**config.mk**
```make
export PLATFORM = ihp-sg13g2
export DESIGN_NAME = pipe_hazard_ctrl
export DESIGN_NICKNAME = d
export VERILOG_FILES = /design/src/rtl/pipe_ctrl_pkg.sv /design/src/rtl/load_use_detect.sv /design/src/rtl/pipe_hazard_ctrl.sv
export SDC_FILE = /design/constraint.sdc
export NUM_CORES = 1
export LEC_CHECK = 0
export BUFFER_PORTS_ARGS = -buffer_cell sg13g2_buf_2
export CORE_ASPECT_RATIO = 1.25
export CORE_MARGIN = 24
export CORE_UTILIZATION = 38
export CTS_CLUSTER_SIZE = 5
export DETAILED_ROUTE_END_ITERATION = 7
export GPL_TIMING_DRIVEN = 0
export PLACE_DENSITY_LB_ADDON = 0.12
export RECOVER_POWER = 25
export SYNTH_ARGS = -nofsm -noshare
export SYNTH_HDL_FRONTEND = slang
export SYNTH_HIERARCHICAL = 1
export SYNTH_SLANG_ARGS = --single-unit
```
**constraint.sdc**
```tcl
create_clock -name clk_i -period 1.55 [get_ports clk_i]
set_input_delay 0.2325 -clock clk_i [delete_from_list [all_inputs] [get_ports clk_i]]
set_output_delay 0.2325 -clock clk_i [all_outputs]
set_load 0.01 [all_outputs]
```
**src/rtl/pipe_ctrl_pkg.sv**
```systemverilog
// Shared types and constants for the pipeline hazard controller.
package pipe_ctrl_pkg;

    // Controller operating state
    typedef enum logic [1:0] {
        RUN      = 2'd0,
        MEM_WAIT = 2'd1,
        HALT     = 2'd2
    } state_e;

    // Architectural zero register (XZR): writes to it never create a dependency
    localparam int unsigned ZERO_REG = 31;

endpackage

```
**src/rtl/load_use_detect.sv**
```systemverilog
// Combinational load-use hazard compare between the load in EX and the
// instruction in ID.
module load_use_detect
    import pipe_ctrl_pkg::*;
#(
    parameter int REG_W = 5
) (
    input  logic             v_id_i,
    input  logic             v_ex_i,
    input  logic             ex_mem_read_i,
    input  logic [REG_W-1:0] ex_rd_i,
    input  logic [REG_W-1:0] id_rn_i,
    input  logic [REG_W-1:0] id_rm_i,
    input  logic             id_use_rn_i,
    input  logic             id_use_rm_i,
    output logic             hazard_o
);

    logic rd_live;
    logic src_match;

    assign rd_live   = ex_rd_i != REG_W'(ZERO_REG);
    assign src_match = (id_use_rn_i & (id_rn_i == ex_rd_i)) |
                       (id_use_rm_i & (id_rm_i == ex_rd_i));
    assign hazard_o  = v_id_i & v_ex_i & ex_mem_read_i & rd_live & src_match;

endmodule

```
**src/rtl/pipe_hazard_ctrl.sv**
```systemverilog
// Stall/flush controller for the 5-stage LEGv8 pipeline: bank enables,
// IF/ID flush, ID/EX bubble, stage valid bits and a data-memory watchdog.
// Optional performance counters: define PIPE_HAZARD_CTRL_PERF_EN.
module pipe_hazard_ctrl
    import pipe_ctrl_pkg::*;
#(
    parameter int REG_W       = 5,
    parameter int MEM_TIMEOUT = 64
) (
    input  logic             clk_i,
    input  logic             rst_ni,
    input  logic [REG_W-1:0] id_rn_i,
    input  logic [REG_W-1:0] id_rm_i,
    input  logic             id_use_rn_i,
    input  logic             id_use_rm_i,
    input  logic             id_branch_taken_i,
    input  logic             ex_mem_read_i,
    input  logic [REG_W-1:0] ex_rd_i,
    input  logic             mem_req_i,
    input  logic             mem_ready_i,
    output logic             pc_en_o,
    output logic             ifid_en_o,
    output logic             idex_en_o,
    output logic             exmem_en_o,
    output logic             memwb_en_o,
    output logic             ifid_flush_o,
    output logic             idex_bubble_o,
    output logic             v_id_o,
    output logic             v_ex_o,
    output logic             v_mem_o,
    output logic             v_wb_o,
    output logic             mem_error_o,
    output logic [31:0]      stall_cycles_o,
    output logic [31:0]      flush_count_o
);

    localparam int WD_W = $clog2(MEM_TIMEOUT + 1);

    state_e          state_q, state_d;
    logic [WD_W-1:0] wd_q, wd_d;
    logic            mem_error_q, mem_error_d;
    logic            v_id_q, v_ex_q, v_mem_q, v_wb_q;
    logic            hazard, freeze, wd_expire;

    load_use_detect #(.REG_W(REG_W)) u_lud (
        .v_id_i        (v_id_q),
        .v_ex_i        (v_ex_q),
        .ex_mem_read_i (ex_mem_read_i),
        .ex_rd_i       (ex_rd_i),
        .id_rn_i       (id_rn_i),
        .id_rm_i       (id_rm_i),
        .id_use_rn_i   (id_use_rn_i),
        .id_use_rm_i   (id_use_rm_i),
        .hazard_o      (hazard)
    );

    // A pending data access freezes the whole pipe until the memory answers
    assign freeze = ((state_q == RUN) & v_mem_q & mem_req_i & ~mem_ready_i) |
                    ((state_q == MEM_WAIT) & ~mem_ready_i);

    // wd_q counts completed MEM_WAIT cycles, so the MEM_TIMEOUT-th wait cycle
    // sees MEM_TIMEOUT-1; a late mem_ready on that cycle still completes.
    assign wd_expire = (state_q == MEM_WAIT) & ~mem_ready_i &
                       (wd_q == WD_W'(MEM_TIMEOUT - 1));

    // State, watchdog and sticky error registers
    always_ff @(posedge clk_i or negedge rst_ni) begin
        if (!rst_ni) begin
            state_q     <= RUN;
            wd_q        <= '0;
            mem_error_q <= 1'b0;
        end else begin
            state_q     <= state_d;
            wd_q        <= wd_d;
            mem_error_q <= mem_error_d;
        end
    end

    // Next-state: enter MEM_WAIT on a stalled access, leave on ready or watchdog
    always_comb begin
        state_d     = state_q;
        wd_d        = wd_q;
        mem_error_d = mem_error_q;
        case (state_q)
            RUN: begin
                if (freeze) begin
                    state_d = MEM_WAIT;
                    wd_d    = '0;
                end
            end
            MEM_WAIT: begin
                if (mem_ready_i) begin
                    state_d = RUN;
                end else if (wd_expire) begin
                    state_d     = HALT;
                    mem_error_d = 1'b1;
                end else begin
                    wd_d = wd_q + 1'b1;
                end
            end
            HALT:    state_d = HALT;
            default: state_d = RUN;
        endcase
    end

    // Outputs: reset > halt > freeze > load-use > taken branch > advance
    always_comb begin
        pc_en_o       = 1'b0;
        ifid_en_o     = 1'b0;
        idex_en_o     = 1'b0;
        exmem_en_o    = 1'b0;
        memwb_en_o    = 1'b0;
        ifid_flush_o  = 1'b0;
        idex_bubble_o = 1'b0;
        if (!rst_ni) begin
            ifid_flush_o  = 1'b1;
            idex_bubble_o = 1'b1;
        end else if (state_q != HALT && !freeze) begin
            idex_en_o  = 1'b1;
            exmem_en_o = 1'b1;
            memwb_en_o = 1'b1;
            if (hazard) begin
                idex_bubble_o = 1'b1;
            end else begin
                pc_en_o      = 1'b1;
                ifid_en_o    = 1'b1;
                ifid_flush_o = v_id_q & id_branch_taken_i;
            end
        end
    end

    // Valid bits follow their bank: only move when the receiving bank loads
    always_ff @(posedge clk_i or negedge rst_ni) begin
        if (!rst_ni) begin
            v_id_q  <= 1'b0;
            v_ex_q  <= 1'b0;
            v_mem_q <= 1'b0;
            v_wb_q  <= 1'b0;
        end else begin
            if (ifid_en_o)  v_id_q  <= ~ifid_flush_o;
            if (idex_en_o)  v_ex_q  <= v_id_q & ~idex_bubble_o;
            if (exmem_en_o) v_mem_q <= v_ex_q;
            if (memwb_en_o) v_wb_q  <= v_mem_q;
        end
    end

    assign v_id_o      = v_id_q;
    assign v_ex_o      = v_ex_q;
    assign v_mem_o     = v_mem_q;
    assign v_wb_o      = v_wb_q;
    assign mem_error_o = mem_error_q;

`ifdef PIPE_HAZARD_CTRL_PERF_EN
    logic [31:0] stall_q, flush_q;

    // Count front-end stall cycles and IF/ID squashes; both wrap naturally
    always_ff @(posedge clk_i or negedge rst_ni) begin
        if (!rst_ni) begin
            stall_q <= '0;
            flush_q <= '0;
        end else begin
            if (!pc_en_o || !ifid_en_o) stall_q <= stall_q + 32'd1;
            if (ifid_flush_o)           flush_q <= flush_q + 32'd1;
        end
    end

    assign stall_cycles_o = stall_q;
    assign flush_count_o  = flush_q;
`else
    assign stall_cycles_o = '0;
    assign flush_count_o  = '0;
`endif

endmodule
```
==> impl_metrics.env, run 1 <==
export IMPL_fin_area_sq_um=3030
export IMPL_avgViaCountPerCell=4.00
export IMPL_drt_iter0_markers=32
export IMPL_place_port_buffers=34
export IMPL_area_growth_pct=42.8
export IMPL_period_share_pct=92.4
export IMPL_core_area_sq_um=5300
export IMPL_synth_avg_cell_area_sq_um=12.0
export IMPL_syn_inst=177
export IMPL_crit_fanout=3
export IMPL_regToRegEndpoint="v_id_o$_DFFE_PN0P_"
export IMPL_worstReg2RegStart="state_q[0]$_DFFE_PN0P_"
export IMPL_slew_viol_final=0
export IMPL_wl_per_cell_microns=20.1
export IMPL_antenna_cells=0
export IMPL_numCtsBuffers=3
export IMPL_die_h_microns=132
export IMPL_yosys_warnings=4
export IMPL_switching_power_mw=0.145
export IMPL_cp_data_arrival_time_ps=1200
export IMPL_period_needed_ps=1430
export IMPL_post_route_drc_count=0
export IMPL_netlist_top_cells_count="buf_1 (67), dfrbpq_1 (14), nor2_1 (11)"
export IMPL_gr_total_overflow=0
export IMPL_final_instance_count_excl_fill=282
export IMPL_synth_most_common_cell="buf_1"
export IMPL_clk_pin_slew_ps=50
export IMPL_grtUsagemetal2_pct=12.6
export IMPL_tightest_slew_ps=177
export IMPL_route_vias_total=1127
export IMPL_netlist_area_sq_um=2120
export IMPL_yosysTopAreaCellShare_pct=32.3
export IMPL_synth_top_area_cell="dfrbpq_1"
export IMPL_place_area_sq_um=2910
export IMPL_ant_nets=0
export IMPL_grt_usage_pct=5.04
export IMPL_clock_sinks=14
export IMPL_ys_seq_elements=14
export IMPL_clock_latency_ps=170
export IMPL_drt_pass1_iterations=3
export IMPL_finalWorstSetupSlack_ps=118
export IMPL_dieArea_sq_um=15100
export IMPL_initial_core_util_pct=40.1
export IMPL_grt_busiest_layer="Metal2"
export IMPL_dp_hpwl_mm=4.98
export IMPL_fin_util_pct=57.2
export IMPL_pwr_density_cell_nw_per_um2=244
export IMPL_grt_pass1_vias=1212
export IMPL_synth_cell_type_count=31
export IMPL_antenna_found_initial=0
export IMPL_rrSetupSlack_ps=570
export IMPL_p_seq_share_pct=63.1
export IMPL_dp_cells=277
export IMPL_required_ps=1320
export IMPL_grt_use_metal4_pct=0
export IMPL_synthFlopType="dfrbpq_1"
export IMPL_max_cap_violations=0
export IMPL_use_metal3_pct=7.98
export IMPL_intPower_mw=0.596
export IMPL_drv_fanout=0
export IMPL_holdWs_ps=237
export IMPL_p_leak_nw=153
export IMPL_hold_class="primary input to asynchronous set/reset pin"
export IMPL_synth_area_leaders="dfrbpq_1 (32%), buf_1 (23%), xor2_1 (5.5%)"
export IMPL_cts_htree_levels=1
export IMPL_grt_max_degree=9
export IMPL_seq_area_frac_synth_pct=32.3
export IMPL_hold_violations=0
export IMPL_p_total_mw=0.741
export IMPL_taps=0
export IMPL_reg2regPathDepth=6
export IMPL_rows=21
export IMPL_finalClockSkew_ps=2.64
export IMPL_io_pins=99
export IMPL_run_status="complete, no violations"
export IMPL_max_slew_margin_pct=93.0
export IMPL_critPathLaunchType="primary input"
export IMPL_cts_tree="built"
export IMPL_die_x_microns=115
export IMPL_p_sw_share_pct=19.5
export IMPL_fin_nets=307
export IMPL_grt_first_pass_wirelength_mm=8.21
export IMPL_fmax_mhz=698
export IMPL_drive_gt1_share_pct=19.1
export IMPL_crit_path_end_kind="output port"
export IMPL_peakVddDrop_mv=2.37
export IMPL_combPwrFrac_pct=17.4
export IMPL_fin_tns_setup_ps=0
export IMPL_gp_congestion=0.544
export IMPL_worstSetupPathType="primary input to output port"
export IMPL_num_fill_cells=317
export IMPL_clkPwrFrac_pct=19.4
export IMPL_setup_viol=0
export IMPL_ctsLongestPathBuffers=2
export IMPL_root_buffer="buf_4"
export IMPL_wl_mm=5.67
export IMPL_pre_cts_slack_ps=-58.5
==> registers in the layout, summed over array words and instances (netlist names) <==
signal,cells
mem_error_o,1
v_wb_o,1
v_ex_o,1
wd_q,7
v_mem_o,1
state_q,2
v_id_o,1
==> layer usage <==
layer	wire length (microns)	part of all wire (%)
Metal2	3110	55
Metal4	23	0.41
Metal5	0	0
Metal3	2540	45
==> cell families after synthesis <==
kind of cell              after synthesis  share of synthesized area, %
buffers and inverters                  78                          26.0
muxes                                   1                         0.855
xor gates and xnor gates               10                          6.84
AOI/OAI and AO/OA                      23                          11.3
DFF                                    14                          32.3
and+or+nand+nor                        50                          22.4
other                                   1                         0.342
==> worst max-delay path by stage <==
stage               slack (ps)            end  startpoint  cells after the start
finish                     120  idex_bubble_o  ex_rd_i[2]                      9
global route                -1  idex_bubble_o  ex_rd_i[2]                      9
CTS                          3   ifid_flush_o      rst_ni                      9
detailed placement         -60   ifid_flush_o      rst_ni                      9
global placement            -8   ifid_flush_o  ex_rd_i[3]                      9
floorplan                  270   ifid_flush_o  ex_rd_i[2]                      7
==> cell type report <==
cell class | instances | area [sq um] | area share, %
Clock buffer | 3 | 43.5 | 1.44
Buffer | 67 | 486 | 16.0
Timing Repair Buffer | 39 | 385 | 12.7
Sequential cell | 14 | 686 | 22.6
Inverter | 11 | 67.1 | 2.21
Tie cell | 64 | 464 | 15.3
Multi-Input combinational cell | 84 | 900 | 29.7
==> repair_timing <==
| item | CTS | global route |
|---|---|---|
| pin swaps | 1 | 10 |
| hold buffers | 0 | 0 |
| setup buffers | 1 | 1 |
| endpoints found under the setup margin | 1 | 3 |
| resized for setup | 1 | 8 |
==> critical path, cell delays in order <==
cell and delay, ps:
buf_2 70, xor2_1 110, nor4_2 150, nand3_1 90, a221oi_1 200, buf_2 130
inv_2 30, o21ai_1 80, buf_2 100
==> placed cells by master, fill, tap and decap left out <==
cell type	instances
a21oi_2	1
nand4_1	2
inv_2	1
nand2b_2	1
and4_2	2
tielo	64
a22oi_1	2
and2_1	2
buf_8	2
nor3_1	1
and2_2	1
xor2_1	8
nor2b_1	2
dfrbpq_1	14
inv_4	1
nor2_1	11
nand2_2	1
nor3_2	1
xnor2_1	2
mux2_1	1
buf_4	4
nand2_1	8
nand3b_1	1
a21oi_1	6
a221oi_1	3
buf_1	69
and3_1	2
o21ai_1	10
nand2b_1	4
nor4_2	2
a21o_2	1
nor2_2	2
inv_1	9
buf_2	34
nand3_1	5
nor4_1	2
==> power by group through the flow <==
stage | logic [mW] | registers, mW | clock network, mW
2_1_floorplan | 0.0763 | 0.474 | 0
3_3_place_gp | 0.108 | 0.474 | 0
3_5_place_dp | 0.110 | 0.474 | 0
4_1_cts | 0.110 | 0.467 | 0.150
5_1_grt | 0.148 | 0.467 | 0.161
6_report | 0.129 | 0.468 | 0.144
Note: power is estimated with default switching activity, not from simulation.
==> run 2: changes to the inputs <==
Settings changed: ABC_AREA from default to 1.
Clock period 1.55 ns to 1.7 ns, I/O delays scaled along.
==> run 2 against run 1 <==
Sequential share of layout area increased by 0.16 points. Largest power group unchanged. Clock power down 13%. First-iteration DRC count grew 75%. Cell count up 7.4%. Area after synthesis up 1.7%.
==> impl_metrics.env, run 2 <==
export IMPL_rsz0062_at_grt="no"
export IMPL_syn_inst=198
export IMPL_multi_input_area_sq_um=862
export IMPL_peakVddDrop_mv=2.51
export IMPL_layout_common_cells="buf_1 (71), tielo (64), buf_2 (36), nand2_1 (27), inv_1 (16)"
export IMPL_ys_seq_elements=14
export IMPL_slew_viol_final=0
export IMPL_core_area_sq_um=5330
export IMPL_grt_max_degree=9
export IMPL_yosysTopAreaCellShare_pct=31.8
export IMPL_yosys_warnings=4
export IMPL_fmax_mhz=653
export IMPL_max_stage_delay_ps=170
export IMPL_largest_reg_flops=7
export IMPL_antenna_found_initial=0
export IMPL_wl_mm=5.70
export IMPL_synth_avg_cell_area_sq_um=10.9
export IMPL_num_fill_cells=362
export IMPL_root_buffer="buf_4"
export IMPL_reg_largest_list="wd_q x7, state_q x2"
export IMPL_area_growth_pct=39.4
export IMPL_rrSetupSlack_ps=440
export IMPL_worstSetupPathType="primary input to output port"
export IMPL_avgViaCountPerCell=3.83
export IMPL_initial_core_util_pct=40.5
export IMPL_antenna_cells=0
export IMPL_post_route_drc_count=0
export IMPL_seq_area_sq_um=686
export IMPL_numCtsBuffers=3
export IMPL_netlist_top_cells_count="buf_1 (67), nand2_1 (27), inv_1 (16)"
export IMPL_crit_chain="buf_1 -> buf_2 -> buf_2 -> nand3_1 -> buf_2 -> nor2_2 -> buf_1 -> buf_1 -> buf_2"
export IMPL_ctsLongestPathBuffers=2
export IMPL_drt_pass1_iterations=4
export IMPL_dieArea_sq_um=15300
export IMPL_clock_sinks=14
export IMPL_layout_commonest_cell="buf_1"
export IMPL_p_leak_nw=147
export IMPL_tightest_slew_ps=259
export IMPL_synth_top_area_cell="dfrbpq_1"
export IMPL_place_port_buffers=34
export IMPL_grtUsagemetal2_pct=13.6
export IMPL_fin_tns_setup_ps=0
export IMPL_crit_path_end_kind="output port"
export IMPL_critPathLaunchType="primary input"
export IMPL_drv_fanout=0
export IMPL_taps=0
export IMPL_ant_nets=0
export IMPL_seq_area_frac_synth_pct=31.8
export IMPL_max_cap_violations=0
export IMPL_run_status="complete, no violations"
export IMPL_die_h_microns=132
export IMPL_wl_per_cell_microns=18.8
export IMPL_fin_area_sq_um=3010
export IMPL_gr_total_overflow=0
export IMPL_synthFlopType="dfrbpq_1"
export IMPL_die_x_microns=115
export IMPL_required_ps=1440
export IMPL_hold_class="register to register"
export IMPL_gp_congestion=0.589
export IMPL_top_register="wd_q"
export IMPL_period_needed_ps=1530
export IMPL_cp_startpoint="rst_ni"
export IMPL_place_area_sq_um=2940
export IMPL_period_share_pct=90.0
export IMPL_grt_use_metal4_pct=0
export IMPL_rows=21
export IMPL_worstReg2RegStart="wd_q[0]$_DFFE_PN0P_"
export IMPL_fin_nets=328
export IMPL_clk_pin_slew_ps=50
export IMPL_synth_cell_type_count=24
export IMPL_dp_hpwl_mm=5.20
export IMPL_drt_iter0_markers=56
export IMPL_crit_fanout=8
export IMPL_io_pins=99
export IMPL_cpMostUsedCell="buf_2"
export IMPL_grt_usage_pct=5.04
export IMPL_cp_data_arrival_time_ps=1280
export IMPL_regToRegEndpoint="wd_q[1]$_DFFE_PN0P_"
export IMPL_synth_most_common_cell="buf_1"
export IMPL_ctsHoldBuffers=0
export IMPL_worstSetupEndpoint="pc_en_o"
export IMPL_use_metal3_pct=7.39
export IMPL_reg2regPathDepth=7
export IMPL_netlist_area_sq_um=2160
export IMPL_synth_area_leaders="dfrbpq_1 (32%), buf_1 (23%), nand2_1 (9.1%)"
export IMPL_finalClockSkew_ps=0.747
export IMPL_cts_tree="built"
export IMPL_cts_htree_levels=1
export IMPL_max_slew_margin_pct=89.7
export IMPL_grt_pass1_vias=1154
export IMPL_pwr_density_cell_nw_per_um2=367
export IMPL_clock_latency_ps=170
export IMPL_hold_violations=0
export IMPL_drive_gt1_share_pct=18.2
export IMPL_setup_viol=0
export IMPL_grt_first_pass_wirelength_mm=8.34
export IMPL_grt_busiest_layer="Metal2"
export IMPL_cp_slowest_cell="buf_2"
export IMPL_route_vias_total=1160
[run 2: repair_timing]
item | CTS | global route
setup buffers | 0 | 3
setup endpoints to repair | 0 | 1
gates resized for setup | 0 | 3
endpoints found under the hold margin | 0 | 0
[run 2: per-stage QoR]
stage / cells / worst slack (ps) / utilization [%] / hold WS, ps / power, mW
after floorplan: 261 / 519 / - / 286 / 0.820
after global placement: 295 / 330 / 54.8 / 278 / 0.957
after detailed placement: 297 / 16.5 / 55.1 / 282 / 0.965
after CTS: 300 / 20.6 / 55.9 / 272 / 1.09
after global routing: 303 / 21.3 / 56.4 / 317 / 1.18
final: 303 / 169 / 56.4 / 290 / 1.10
[run 2: logic make-up (layout without fill, tap and decap cells)]
group | after synthesis | count (layout) | share of synthesized area [%]
AO/OA/AOI/OAI | 15 | 15 | 6.55
XOR/XNOR | 5 | 5 | 3.36
buffers and inverters | 87 | 129 | 28.2
flip-flops | 14 | 14 | 31.8
other | 1 | 64 | 0.336
AND/OR/NAND/NOR | 76 | 76 | 29.8
[run 2: worst min path at each step]
stage                                       start                      end  slack [ps]  depth (start not counted)
after floorplan               wd_q[6]$_DFFE_PN0P_      wd_q[6]$_DFFE_PN0P_         290                          2
after global placement    mem_error_o$_DFFE_PN0P_  mem_error_o$_DFFE_PN0P_         280                          1
after detailed placement  mem_error_o$_DFFE_PN0P_  mem_error_o$_DFFE_PN0P_         280                          1
after CTS                                  rst_ni      wd_q[5]$_DFFE_PN0P_         270                          1
after global routing                       rst_ni      wd_q[5]$_DFFE_PN0P_         320                          1
final                     mem_error_o$_DFFE_PN0P_  mem_error_o$_DFFE_PN0P_         290                          1
[run 2: metal layers]
metal	wire [microns]	share of wire (%)
Metal2	3320	58
Metal3	2270	40
Metal4	110	1.9
Metal5	0	0
[run 2: layout make-up]
cell class,count,area share [%]
timing repair buffer,39,11.5
clock buffer,3,1.45
inverter,19,3.74
multi-input combinational,96,28.6
tie,64,15.4
buffer,68,16.5
sequential,14,22.8
[run 2: power by group]
group	total, mW	internal [mW]	switching [mW]
Combinational	0.381	0.158	0.223
Clock	0.126	0.0650	0.0613
Sequential	0.596	0.555	0.0408
Total	1.10	0.779	0.325
[run 2: worst max-delay path, delay by kind of cell]
kind	cells	cell delay, ps
buffers and inverters	7	820
and+or+nand+nor	2	190
==> run 3: changes to the inputs <==
Settings changed: REMOVE_ABC_BUFFERS from default to 1.
==> run 3 against run 2 <==
Via count shrank 15%. Critical path depth shrank 2. Sequential share of layout area increased by 4.5 points. Clock skew up 3.0 ps. Utilization fell by 9.3 points. Critical path type unchanged.
==> impl_metrics.env, run 3 (synthesized netlist as in run 2, its figures left out) <==
export IMPL_cp_data_arrival_time_ps=1260
export IMPL_period_share_pct=88.9
export IMPL_place_port_buffers=34
export IMPL_slew_viol_final=0
export IMPL_wl_mm=5.46
export IMPL_crit_fanout=8
export IMPL_wl_metal3_mm=2.24
export IMPL_required_ps=1440
export IMPL_reg2regPathDepth=7
export IMPL_antenna_cells=0
export IMPL_rsz0062_at_grt="no"
export IMPL_dp_hpwl_mm=4.84
export IMPL_clk_pin_slew_ps=50
export IMPL_grt_pass1_vias=1024
export IMPL_clock_latency_ps=180
export IMPL_path_buf_inv=5
export IMPL_fin_nets=260
export IMPL_worstSetupPathType="primary input to output port"
export IMPL_fin_util_pct=47.1
export IMPL_post_route_drc_count=0
export IMPL_ctsHoldBuffers=0
export IMPL_finalClockSkew_ps=3.74
export IMPL_gp_congestion=0.564
export IMPL_layout_commonest_cell="tielo"
export IMPL_cp_top_family="buffers and inverters"
export IMPL_gr_total_overflow=0
export IMPL_p_leak_nw=179
export IMPL_grt_first_pass_wirelength_mm=7.74
export IMPL_reg_largest_list="wd_q x7, state_q x2"
export IMPL_drt_iter0_markers=53
export IMPL_hold_class="register to register"
export IMPL_grt_usage_pct=4.71
export IMPL_wl_metal4_microns=60
export IMPL_area_growth_pct=16.5
export IMPL_cts_htree_levels=1
export IMPL_wl_per_cell_microns=23.2
export IMPL_multi_input_area_sq_um=862
export IMPL_drt_pass1_iterations=4
export IMPL_peakVddDrop_mv=2.98
export IMPL_num_fill_cells=354
export IMPL_max_cap_violations=0
export IMPL_period_needed_ps=1510
export IMPL_holdPathStages=1
export IMPL_hold_violations=0
export IMPL_drv_fanout=0
export IMPL_die_x_microns=115
export IMPL_drive_gt1_share_pct=23.0
export IMPL_crit_cells=7
export IMPL_cpMostUsedCell="buf_2"
export IMPL_crit_chain="buf_1 -> buf_2 -> buf_2 -> nand3_1 -> buf_1 -> o21ai_1 -> buf_2"
export IMPL_numCtsBuffers=3
export IMPL_fmax_mhz=662
export IMPL_rows=21
export IMPL_max_stage_delay_ps=170
export IMPL_dieArea_sq_um=15300
export IMPL_ctsLongestPathBuffers=2
export IMPL_pwr_density_cell_nw_per_um2=424
export IMPL_tightest_slew_ps=264
export IMPL_clock_sinks=14
export IMPL_ant_nets=0
export IMPL_wl_metal2_mm=3.16
export IMPL_run_status="complete, no violations"
export IMPL_die_h_microns=132
export IMPL_cp_slowest_cell="buf_2"
export IMPL_route_vias_total=981
export IMPL_largest_reg_flops=7
export IMPL_io_pins=99
export IMPL_holdWs_ps=296
export IMPL_max_slew_margin_pct=89.5
export IMPL_crit_path_end_kind="output port"
export IMPL_top_register="wd_q"
export IMPL_antenna_found_initial=0
export IMPL_critPathLaunchType="primary input"
export IMPL_grt_max_degree=9
export IMPL_cts_tree="built"
export IMPL_core_area_sq_um=5330
export IMPL_layout_common_cells="tielo (64), buf_2 (35), nand2_1 (27), inv_1 (16)"
export IMPL_fin_tns_setup_ps=0
export IMPL_avgViaCountPerCell=4.17
export IMPL_root_buffer="buf_4"
export IMPL_seq_area_sq_um=686
export IMPL_taps=0
export IMPL_initial_core_util_pct=40.5
export IMPL_setup_viol=0
## run 3: cell types whose count changed in the layout (fill, tap and decap cells not counted)
cell   before  now
buf_1      71    4
buf_2      36   35
## run 3: metal layers
metal | vias to the layer above | GRT usage, % | share of wire, %
Metal5 | - | 0 | 0
Metal4 | 0 | 0 | 1.1
Metal3 | 8 | 6.86 | 41
Metal2 | 404 | 12.7 | 58
Metal1 | 569 | - | -
## run 3: power by group
group          switching (mW)  internal, mW  total, mW
combinational           0.211         0.124      0.335
clock                  0.0667        0.0652      0.132
sequential             0.0430         0.555      0.598
total                   0.321         0.744       1.07
## run 3: timing repair
action	CTS	global route
setup buffers	1	2
endpoints found under the setup margin	3	2
pin swaps	1	2
gates resized for setup	0	3
## run 3: final timing paths
kind | from | to | slack [ps]
worst max-delay path | rst_ni | idex_bubble_o | 190
worst min-delay path | mem_error_o$_DFFE_PN0P_ | mem_error_o$_DFFE_PN0P_ | 300
worst max register to register | wd_q[0]$_DFFE_PN0P_ | wd_q[4]$_DFFE_PN0P_ | 460
worst min register to register | mem_error_o$_DFFE_PN0P_ | mem_error_o$_DFFE_PN0P_ | 300
max in group asynchronous | rst_ni | state_q[0]$_DFFE_PN0P_ | 1020
min in group asynchronous | rst_ni | wd_q[6]$_DFFE_PN0P_ | 320
## run 3: per-stage QoR
stage	setup slack, ps	instances	instance area, sq um	power (mW)
finish	189	235	2510	1.07
global route	46.4	235	2510	1.13
CTS	28.7	233	2490	1.06
detailed placement	-174	229	2440	0.922
global placement	134	227	2430	0.920
floorplan	372	193	2120	0.777
## run 3: worst reg2reg max path, stage delays in order, from the launching register on
cell and delay (ps):
dfrbpq_1 220, nand2_2 80, nor3_2 140, nand4_1 270, nand2_2 150, nand2_2 160, nand2_1 60, nand2_1 50
## run 3: layout make-up
cell class / count / share of cell area [%]
tie: 64 / 18.5
multi-input combinational: 96 / 34.3
sequential: 14 / 27.3
inverter: 19 / 4.47
timing repair buffer: 39 / 13.8
clock buffer: 3 / 1.73
